==> src/rtl/multicycle_ctrl.sv <==
// Multi-cycle CPU control FSM: sequences fetch/decode/execute/memory/writeback,
// bounds data-memory waits with a timeout trap and counts retired instructions.
module multicycle_ctrl #(
  parameter int CNT_WIDTH   = 32,
  parameter int MEM_TIMEOUT = 255
) (
  input  logic                 clk,
  input  logic                 rst_n,
  input  logic                 start,
  output logic                 imem_req,
  input  logic                 imem_ack,
  output logic                 ir_we,
  input  logic                 regWrite,
  input  logic                 MemRead,
  input  logic                 MemWrite,
  input  logic                 BranchSig,
  input  logic                 Jump,
  input  logic                 SYSTEM,
  input  logic                 branch_taken,
  output logic                 dmem_req,
  output logic                 dmem_we,
  input  logic                 dmem_ack,
  output logic                 rf_we,
  output logic                 pc_we,
  output logic                 pc_sel,
  output logic                 trap,
  output logic                 halted,
  output logic [2:0]           state,
  output logic [CNT_WIDTH-1:0] retired
);

  typedef enum logic [2:0] {
    S_IDLE   = 3'd0,
    S_FETCH  = 3'd1,
    S_DECODE = 3'd2,
    S_EXEC   = 3'd3,
    S_MEM    = 3'd4,
    S_WB     = 3'd5,
    S_TRAP   = 3'd6,
    S_UNUSED = 3'd7
  } state_t;

  // The wait counter reaches MEM_TIMEOUT on the cycle it would increment past this value.
  localparam logic [15:0] TIMEOUT_LAST = 16'(MEM_TIMEOUT - 1);
  localparam logic [CNT_WIDTH-1:0] RETIRE_ONE = {{(CNT_WIDTH-1){1'b0}}, 1'b1};

  state_t               state_r;
  state_t               state_next_s;
  logic [15:0]          wait_cnt_r;
  logic [CNT_WIDTH-1:0] retired_r;
  logic                 halted_r;

  // State register
  always_ff @(posedge clk or negedge rst_n) begin
    if (!rst_n) begin
      state_r <= S_IDLE;
    end else begin
      state_r <= state_next_s;
    end
  end

  // Next-state and control-strobe decode
  always_comb begin
    state_next_s = state_r;
    imem_req     = 1'b0;
    ir_we        = 1'b0;
    dmem_req     = 1'b0;
    dmem_we      = 1'b0;
    rf_we        = 1'b0;
    pc_we        = 1'b0;
    pc_sel       = 1'b0;
    trap         = 1'b0;
    case (state_r)
      S_IDLE: begin
        if (start) begin
          state_next_s = S_FETCH;
        end else begin
          state_next_s = S_IDLE;
        end
      end
      S_FETCH: begin
        imem_req = 1'b1;
        if (imem_ack) begin
          ir_we        = 1'b1;
          state_next_s = S_DECODE;
        end else begin
          state_next_s = S_FETCH;
        end
      end
      S_DECODE: begin
        if (SYSTEM) begin
          state_next_s = S_TRAP;
        end else begin
          state_next_s = S_EXEC;
        end
      end
      S_EXEC: begin
        if (MemRead || MemWrite) begin
          state_next_s = S_MEM;
        end else begin
          state_next_s = S_WB;
        end
      end
      S_MEM: begin
        dmem_req = 1'b1;
        dmem_we  = MemWrite;
        // A late ack still completes the access even on the timeout cycle.
        if (dmem_ack) begin
          state_next_s = S_WB;
        end else if (wait_cnt_r >= TIMEOUT_LAST) begin
          state_next_s = S_TRAP;
        end else begin
          state_next_s = S_MEM;
        end
      end
      S_WB: begin
        rf_we        = regWrite;
        pc_we        = 1'b1;
        pc_sel       = Jump | (BranchSig & branch_taken);
        state_next_s = S_FETCH;
      end
      S_TRAP: begin
        trap         = 1'b1;
        state_next_s = S_TRAP;
      end
      S_UNUSED: begin
        state_next_s = S_TRAP;
      end
      default: begin
        state_next_s = S_TRAP;
      end
    endcase
  end

  // Data-memory wait counter, cleared outside MEM so every access starts at zero
  always_ff @(posedge clk or negedge rst_n) begin
    if (!rst_n) begin
      wait_cnt_r <= 16'd0;
    end else if ((state_r == S_MEM) && !dmem_ack) begin
      wait_cnt_r <= wait_cnt_r + 16'd1;
    end else begin
      wait_cnt_r <= 16'd0;
    end
  end

  // Retired-instruction counter, wraps silently
  always_ff @(posedge clk or negedge rst_n) begin
    if (!rst_n) begin
      retired_r <= {CNT_WIDTH{1'b0}};
    end else if (state_r == S_WB) begin
      retired_r <= retired_r + RETIRE_ONE;
    end else begin
      retired_r <= retired_r;
    end
  end

  // Sticky halt flag, raised together with the entry into TRAP
  always_ff @(posedge clk or negedge rst_n) begin
    if (!rst_n) begin
      halted_r <= 1'b0;
    end else if (state_next_s == S_TRAP) begin
      halted_r <= 1'b1;
    end else begin
      halted_r <= halted_r;
    end
  end

  assign state   = state_r;
  assign retired = retired_r;
  assign halted  = halted_r;

endmodule

==> config.mk <==
export PLATFORM = asap7
export DESIGN_NAME = multicycle_ctrl
export DESIGN_NICKNAME = d
export VERILOG_FILES = /design/src/rtl/multicycle_ctrl.sv
export SDC_FILE = /design/constraint.sdc
export NUM_CORES = 1
export LEC_CHECK = 0
export ABC_AREA = 1
export BUFFER_PORTS_ARGS = -buffer_cell BUFx4_ASAP7_75t_R
export CORE_MARGIN = 1.2
export CORE_UTILIZATION = 53
export CORNER = TC
export CTS_CLUSTER_SIZE = 12
export DETAILED_ROUTE_END_ITERATION = 12
export GPL_ROUTABILITY_DRIVEN = 0
export PLACE_DENSITY = 0.86
export SETUP_SLACK_MARGIN = 20.0
export SLEW_MARGIN = 20
export SYNTH_ARGS = -nofsm -noshare
export SYNTH_HDL_FRONTEND = slang
export SYNTH_SLANG_ARGS = --single-unit
==> constraint.sdc <==
# times in ps, capacitances in fF
create_clock -name clk -period 365 [get_ports clk]
set_clock_uncertainty 10 [all_clocks]
set_input_delay 73 -clock clk [delete_from_list [all_inputs] [get_ports clk]]
set_output_delay 73 -clock clk [all_outputs]
set_load 1 [all_outputs]
==> impl_metrics.tcl, run 1 <==
set metrics [dict create \
    syn_area_sq_um 49.3 \
    dp_cells 528 \
    drt_iter0_markers 99 \
    pin_count 56 \
    crit_arrival_ps 255 \
    first_pass_iters 3 \
    final_cells 547 \
    cts.sinks 52 \
    worstPathRequired_ps 282 \
    antenna_cells 0 \
    cts_buffers 5 \
    maxSlewViolCount 0 \
    ir_drop_mv 4.47 \
    vias_per_cell 6.08 \
    wl_per_cell_um 1.65 \
    max_freq_mhz 2960 \
    final_common_cell "NOR2x1" \
    drive_above_1_share_pct 28.1 \
    first_global_vias 3133 \
    fin_crit_ps 338 \
    setup_viol 0 \
    port_buffers 55 \
    power_frac_seq_pct 32.5 \
    setup_tns_ps 0 \
    crit_path_start_kind "flop" \
    final_util_pct 66.9 \
    ant_nets 0 \
    rsz0062_at_grt "no" \
    internal_power_mw 0.244 \
    crit_type "flop to primary output" \
    p_switching_mw 0.174 \
    timing_worst_slew_pin_value_ps 136 \
    core_sq_um 90.3 \
    root_buffer "BUFx2" \
    syn_avg_cell_area_sq_um 0.138 \
    maxSlewHeadroom_pct 57.6 \
    die_x_um 12.0 \
    finalNetCount 488 \
    drc_errors 0 \
    power_mw 0.419 \
    grt_usage_pct 7.59 \
    ys.flop_type "DFFASRHQNx1" \
    htree_levels 2 \
    dp_hpwl_um 709 \
    die_h_um 12.0 \
    min_path_type "primary input to asynchronous set/reset pin" \
    cts_tree "built" \
    grt_pass1_wl_mm 1.48 \
    p_per_area_mw_per_mm2 6920 \
    rows 35 \
    drv_cap 0 \
    worst_slack_ps 26.8 \
    combPwrFrac_pct 47.4 \
    layout_common_cells "60 x NOR2x1, 58 x INVx1, 55 x BUFx4" \
    dpl_cell_area_sq_um 58.5 \
    path_clk_slew_ps 51 \
    area_delta_synth_final_pct 22.7 \
    whs_ps 13.2 \
    period_share_pct 92.7 \
    grt_remaining_overflow 0 \
    run_status "finished, final reports clean" \
    num_vias 3324 \
    clock_latency_ps 61 \
    crit_fanout 6 \
    cts_buffer_depth 2 \
    seq_area_frac_synth_pct 40.0 \
    syn_inst 356 \
    grt_max_degree 53 \
    crit_path_end_kind "primary output" \
    fillers 491 \
    dieArea_sq_um 145 \
    leakagePower_nw 44.6 \
    ys_seq_elements 52 \
    start_util_pct 54.6 \
    place_ws_ps 49.2 \
    ys_types 33 \
    yosys_warnings 1 \
    clock_power_share_pct 20.1 \
    hold_buffers 0 \
    final_area_sq_um 60.4 \
    swShare_pct 41.6 \
    hold_viol 0 \
    ys_async_sr_fraction_pct 100 \
    routed_wl_um 904 \
]
[power by group through the flow]
stage | combinational [mW] | clock (mW) | sequential (mW)
2_1_floorplan | 0.138 | 0 | 0.137
3_3_place_gp | 0.154 | 0 | 0.154
3_5_place_dp | 0.156 | 0 | 0.154
4_1_cts | 0.187 | 0.0850 | 0.136
5_1_grt | 0.208 | 0.0888 | 0.137
6_report | 0.198 | 0.0842 | 0.136
[synthesized netlist by cell type (all sizes together) (3+ instances only)]
cell       number  area (sq um)
AND4            6         0.627
NOR2           63          5.69
BUF             5         0.729
NAND3          10          1.74
AND3           20          1.75
DFFASRHQN      52          19.7
OAI21           5         0.583
AO21            8         0.700
NOR3           10          2.00
AND2           10         0.875
INV            63          3.03
OA21           10          1.02
NAND2          51          4.81
XOR2           24          3.92
OR4             3         0.306
AOI21          11          1.28
[sequential cells by signal, indices dropped and copies added, names as in the netlist]
name / flops
retired: 32
wait_cnt_r: 16
state: 3
halted: 1
[critical path: stages, from the launching register on]
cell	delay [ps]
DFFASRHQNx1	69
BUFx6f	22
BUFx3	23
AND3x4	34
AND2x2	21
BUFx4	25
[cell families (layout without fill, tap and decap cells)]
kind of cell / after synthesis / in the layout / share of synthesized area (%)
xor gates and xnor gates: 24 / 24 / 7.96
buffers and inverters: 68 / 138 / 7.63
and+or+nand+nor: 175 / 175 / 36.4
other: 1 / 52 / 0.0888
AOI/OAI and AO/OA: 36 / 36 / 7.87
DFF: 52 / 52 / 40.0
[final cells by class]
cell class / count / area (sq um) / area share, %
flip-flops and latches: 52 / 19.7 / 32.6
repair buffers: 67 / 6.78 / 11.2
clock inverters: 2 / 0.160 / 0.265
clock buffers: 6 / 0.569 / 0.941
tie cells: 52 / 2.27 / 3.76
multi-input cells: 235 / 25.9 / 42.8
well taps: 70 / 2.04 / 3.38
inverters: 63 / 3.03 / 5.02
[worst paths after layout]
path / start / endpoint / slack, ps / depth (start not counted)
setup reg to reg: state[0] / retired[19] / 68 / 8
hold reg to reg: halted / halted / 46 / 1
setup / recovery: state[0] / dmem_we / 27 / 5
hold / removal: rst_n / wait_cnt_r[0] / 13 / 1
min in group clk: imem_ack / state[0] / 26 / 3
max in group asynchronous: rst_n / retired[2] / 289 / 1
[what timing repair did]
action                     CTS  global route
setup buffers                5             6
setup endpoints to repair    5             3
pin swaps                    0             1
resized for setup            2             0
[metal layers]
layer	routed length (um)	global-route usage, %	vias to the layer above
M7	0	0	-
M6	0	0	0
M5	27	2.20	0
M4	86	1.89	31
M3	453	15.4	203
M2	336	17.5	1817
M1	-	-	1273
No activity file was read; power rests on OpenSTA's default activity.
==> run 2, diff against run 1 <==
CORE_UTILIZATION = 40   (was 53)
PLACE_DENSITY = 0.71   (was 0.86)
==> run 2 against run 1 <==
First-iteration DRC count shrank 3.0%. Combinational power shrank 7%. Utilization shrank 16 points. Sequential share of layout area grew 0.10 points. Global-route usage shrank 1.3 points. Wire length grew 0.55%. Total power shrank 1.1%. Sequential power is essentially flat. Critical path depth is the same. Die area grew 26%. Fmax grew 1.3%. Largest cell class unchanged.
==> impl_metrics.tcl, run 2 (same netlist as run 1, synthesis figures left out) <==
set metrics [dict create \
    run_status "finished, final reports clean" \
    maxSlewHeadroom_pct 59.4 \
    grt_remaining_overflow 0 \
    routed_wl_um 909 \
    rows 40 \
    pin_count 56 \
    crit_arrival_ps 251 \
    worstPathRequired_ps 282 \
    wl_m3_um 423 \
    slowest_stage "DFFASRHQNx1" \
    antenna_cells 0 \
    final_util_pct 50.6 \
    crit_path_start_kind "flop" \
    final_cells 551 \
    wl_per_cell_um 1.65 \
    drive_above_1_share_pct 27.0 \
    largest_reg_flops 32 \
    grt_max_degree 53 \
    first_pass_iters 3 \
    drt_iter0_markers 96 \
    clock_power_share_pct 22.0 \
    crit_fanout 5 \
    combPwrFrac_pct 44.8 \
    maxSlewViolCount 0 \
    routed-wl-m4_um 69 \
    port_buffers 55 \
    drv_cap 0 \
    regArea_sq_um 19.7 \
    setup_viol 0 \
    hold_buffers 0 \
    clock_latency_ps 58 \
    grt_usage_pct 6.26 \
    fillers 599 \
    finalNetCount 482 \
    layout_common_cells "60 x NOR2x1, 60 x BUFx4, 58 x INVx1" \
    vias_per_cell 5.95 \
    crit_type "flop to primary output" \
    multi_input_area_sq_um 25.8 \
    htree_levels 2 \
    root_buffer "BUFx4" \
    timing_worst_slew_pin_value_ps 130 \
    cts_tree "built" \
    die_h_um 13.5 \
    p_per_area_mw_per_mm2 6870 \
    drc_errors 0 \
    dp_hpwl_um 727 \
    die_x_um 13.5 \
    internal_power_mw 0.247 \
    fin_crit_ps 334 \
    cts_buffer_depth 2 \
    setup_tns_ps 0 \
    dieArea_sq_um 182 \
    path_cells "BUFx6f > INVx5 > AND3x1 > AND2x2 > BUFx4" \
    ant_nets 0 \
    swShare_pct 40.3 \
    core_sq_um 119 \
    num_vias 3280 \
    area_delta_synth_final_pct 22.3 \
    path_clk_slew_ps 28 \
    regToRegSetupSlack_ps 68 \
    crit_path_end_kind "primary output" \
    start_util_pct 41.4 \
    p_switching_mw 0.167 \
    power_mw 0.414 \
    dp_cells 538 \
    period_share_pct 91.4 \
    wl_m2_um 383 \
    cts_buffers 5 \
    first_global_vias 3108 \
    max_freq_mhz 3000 \
    power_frac_seq_pct 33.2 \
    whs_ps 22.2 \
    ir_drop_mv 5.36 \
    rsz0062_at_grt "no" \
    critical_path_buf_inv_count 3 \
    min_path_type "primary input to asynchronous set/reset pin" \
    grt_pass1_wl_mm 1.49 \
    cp_top_family "simple AND/OR/NAND/NOR gates" \
    cts.sinks 52 \
    leakagePower_nw 43.9 \
    hold_viol 0 \
    cp_slowest_stage_delay_ps 64 \
]
run 2: layout make-up:
class                      count  area share, %
multi-input combinational    235           42.8
timing repair buffer          61           10.5
sequential                    52           32.7
inverter                      63           5.03
tap                           80           3.87
clock buffer                   8           1.38
tie                           52           3.77
run 2: per-layer routing:
layer  part of all wire, %  GRT usage, %  up-vias
M4                     7.6          1.68       27
M3                      47          11.5      169
M1                       -             -     1261
M6                       0             0        0
M7                       0             0        -
M2                      42          15.6     1823
M5                     3.5          2.03        0
run 2: what timing repair did:
item / CTS / global route
resized for setup: 0 / 0
setup buffers: 5 / 0
setup endpoints to repair: 5 / 0
run 2: power groups by stage:
stage | sequential, mW | clock, mW | combinational, mW
after CTS | 0.137 | 0.0932 | 0.187
after detailed placement | 0.154 | 0 | 0.157
after global placement | 0.154 | 0 | 0.155
after global routing | 0.138 | 0.0976 | 0.194
after floorplan | 0.137 | 0 | 0.138
final | 0.137 | 0.0912 | 0.185
run 2: path summary, 6_finish.rpt:
kind / cells after the start / end / from
worst min register to register: 1 / halted / halted
worst max-delay path: 5 / dmem_we / state[2]
worst max register to register: 7 / retired[19] / state[1]
min in group clk: 3 / state[0] / imem_ack
worst min-delay path: 1 / retired[9] / rst_n
max in group asynchronous: 1 / halted / rst_n
run 2: worst reg2reg max path: stages, from the launching register on:
cell         delay, ps
DFFASRHQNx1         64
BUFx6f              26
BUFx3               24
NAND3x2             45
NOR3x2              34
NAND2x1             29
NOR2x1              17
XOR2x2              34
run 2: stage by stage:
| step | setup WS [ps] | instance area, sq um |
|---|---|---|
| 2_1_floorplan | 103 | 51.5 |
| 3_3_place_gp | 55.0 | 58.8 |
| 3_5_place_dp | 50.7 | 58.8 |
| 4_1_cts | 29.9 | 60.3 |
| 5_1_grt | 24.8 | 60.3 |
| 6_report | 31.2 | 60.3 |
==> run 3, diff against run 2 <==
CORE_MARGIN = 1.5   (was 1.2)
==> run 3 against run 2 <==
Design area rose by 0.24%. Fmax barely moved. Non-clock buffer count up 1. Die area increased by 9.1%. Total power rose by 1.8%. Highest routed layer unchanged.
==> impl_metrics.tcl, run 3 (same netlist as run 1, synthesis figures left out) <==
set metrics [dict create \
    internal_power_mw 0.253 \
    worstPathRequired_ps 282 \
    layout_common_cells "60 x NOR2x1, 60 x BUFx4, 58 x INVx1" \
    drt_iter0_markers 56 \
    finalNetCount 483 \
    crit_path_end_kind "primary output" \
    path_clk_slew_ps 28 \
    drc_errors 0 \
    ant_nets 0 \
    combPwrFrac_pct 44.1 \
    maxSlewHeadroom_pct 53.3 \
    hold_viol 0 \
    routed_wl_um 925 \
    crit_arrival_ps 251 \
    drive_above_1_share_pct 27.3 \
    first_global_vias 3115 \
    crit_path_start_kind "flop" \
    die_h_um 14.1 \
    max_freq_mhz 2990 \
    run_status "finished, final reports clean" \
    grt_remaining_overflow 0 \
    pin_count 56 \
    period_share_pct 91.5 \
    cp_top_family "flip-flops" \
    cp.depth 5 \
    die_x_um 14.1 \
    crit_fanout 10 \
    min_path_type "primary input to asynchronous set/reset pin" \
    slowest_stage "DFFASRHQNx1" \
    largest_reg_flops 32 \
    cts.sinks 52 \
    grt_pass1_wl_mm 1.52 \
    leakagePower_nw 44.1 \
    power_mw 0.421 \
    htree_levels 2 \
    port_buffers 55 \
    wl_per_cell_um 1.68 \
    vias_per_cell 5.88 \
    clock_latency_ps 60 \
    cts_tree "built" \
    num_vias 3246 \
    grt_max_degree 53 \
    place_ws_ps 50.9 \
    crit_type "flop to primary output" \
    cp_slowest_stage_delay_ps 68 \
    maxSlewViolCount 0 \
    start_util_pct 41.2 \
    p_switching_mw 0.168 \
    grt_usage_pct 5.87 \
    antenna_cells 0 \
    dpl_cell_area_sq_um 58.8 \
    p_per_area_mw_per_mm2 6970 \
    dieArea_sq_um 199 \
    root_buffer "BUFx4" \
    core_sq_um 120 \
    cts_buffer_depth 2 \
    fillers 633 \
    timing_worst_slew_pin_value_ps 150 \
    ir_drop_mv 7.59 \
    hold_buffers 0 \
    wl_m2_um 375 \
    first_pass_iters 2 \
    path_cells "BUFx6f > INVx8 > NOR3x2 > AND2x2 > BUFx4" \
    clock_power_share_pct 23.4 \
    worst_slack_ps 31.1 \
    whs_ps 16.7 \
    final_area_sq_um 60.4 \
    cts_buffers 5 \
    critical_path_buf_inv_count 3 \
    regArea_sq_um 19.7 \
    topRoutingLayerUsed "M5" \
    power_frac_seq_pct 32.6 \
    swShare_pct 40.0 \
    setup_tns_ps 0 \
    setup_viol 0 \
    drv_cap 0 \
    routed-wl-m4_um 76 \
    area_delta_synth_final_pct 22.6 \
    fin_crit_ps 334 \
    dp_hpwl_um 753 \
    rr_worst_depth 8 \
    rsz0062_at_grt "no" \
    rows 40 \
    multi_input_area_sq_um 25.8 \
    wl_m3_um 441 \
]
run 3: cell count changes in the layout (fill, tap and decap cells not counted), sizes merged:
cell	previous run	this run
INV	63	64
run 3: metrics by stage:
stage	instances	utilization, %
global route	552	50.5
floorplan	407	-
detailed placement	538	49.2
finish	552	50.5
CTS	551	50.4
global placement	538	49.2
run 3: per-layer routing:
layer / track usage [%] / vias up
M5: 1.93 / 0
M2: 13.9 / 1795
M1: - / 1263
M3: 11.1 / 153
M4: 1.88 / 35
M6: 0 / 0
M7: 0 / -
run 3: final timing paths:
kind	start	endpoint	slack (ps)
worst min-delay path	rst_n	retired[20]	17
max in group asynchronous	rst_n	retired[21]	282
worst min register to register	halted	halted	48
worst max register to register	state[0]	retired[19]	66
worst max-delay path	state[1]	rf_we	31
min in group clk	imem_ack	state[0]	33
run 3: layout make-up:
type                       count  area share [%]
clock buffer                   7            1.42
clock inverter                 1           0.121
inverter                      63            5.02
multi-input combinational    235            42.7
sequential                    52            32.6
tap                           80            3.86
tie                           52            3.77
timing repair buffer          62            10.5
run 3: what timing repair did:
| item | CTS | global route |
|---|---|---|
| gates resized for setup | 1 | 0 |
| endpoints found under the setup margin | 5 | 3 |
| setup buffers | 5 | 1 |
run 3: worst reg2reg max path: cells and delay by family, from the launching register on:
| kind | cells | stage delay, ps |
|---|---|---|
| xor+xnor | 1 | 34 |
| buf+inv | 3 | 58 |
| flops | 1 | 64 |
| simple gates | 4 | 117 |
run 3: power groups by stage:
stage	logic [mW]	registers [mW]	clock network, mW
6_report	0.186	0.137	0.0984
5_1_grt	0.196	0.138	0.105
4_1_cts	0.180	0.140	0.100
3_5_place_dp	0.156	0.155	0
3_3_place_gp	0.156	0.154	0
2_1_floorplan	0.138	0.137	0
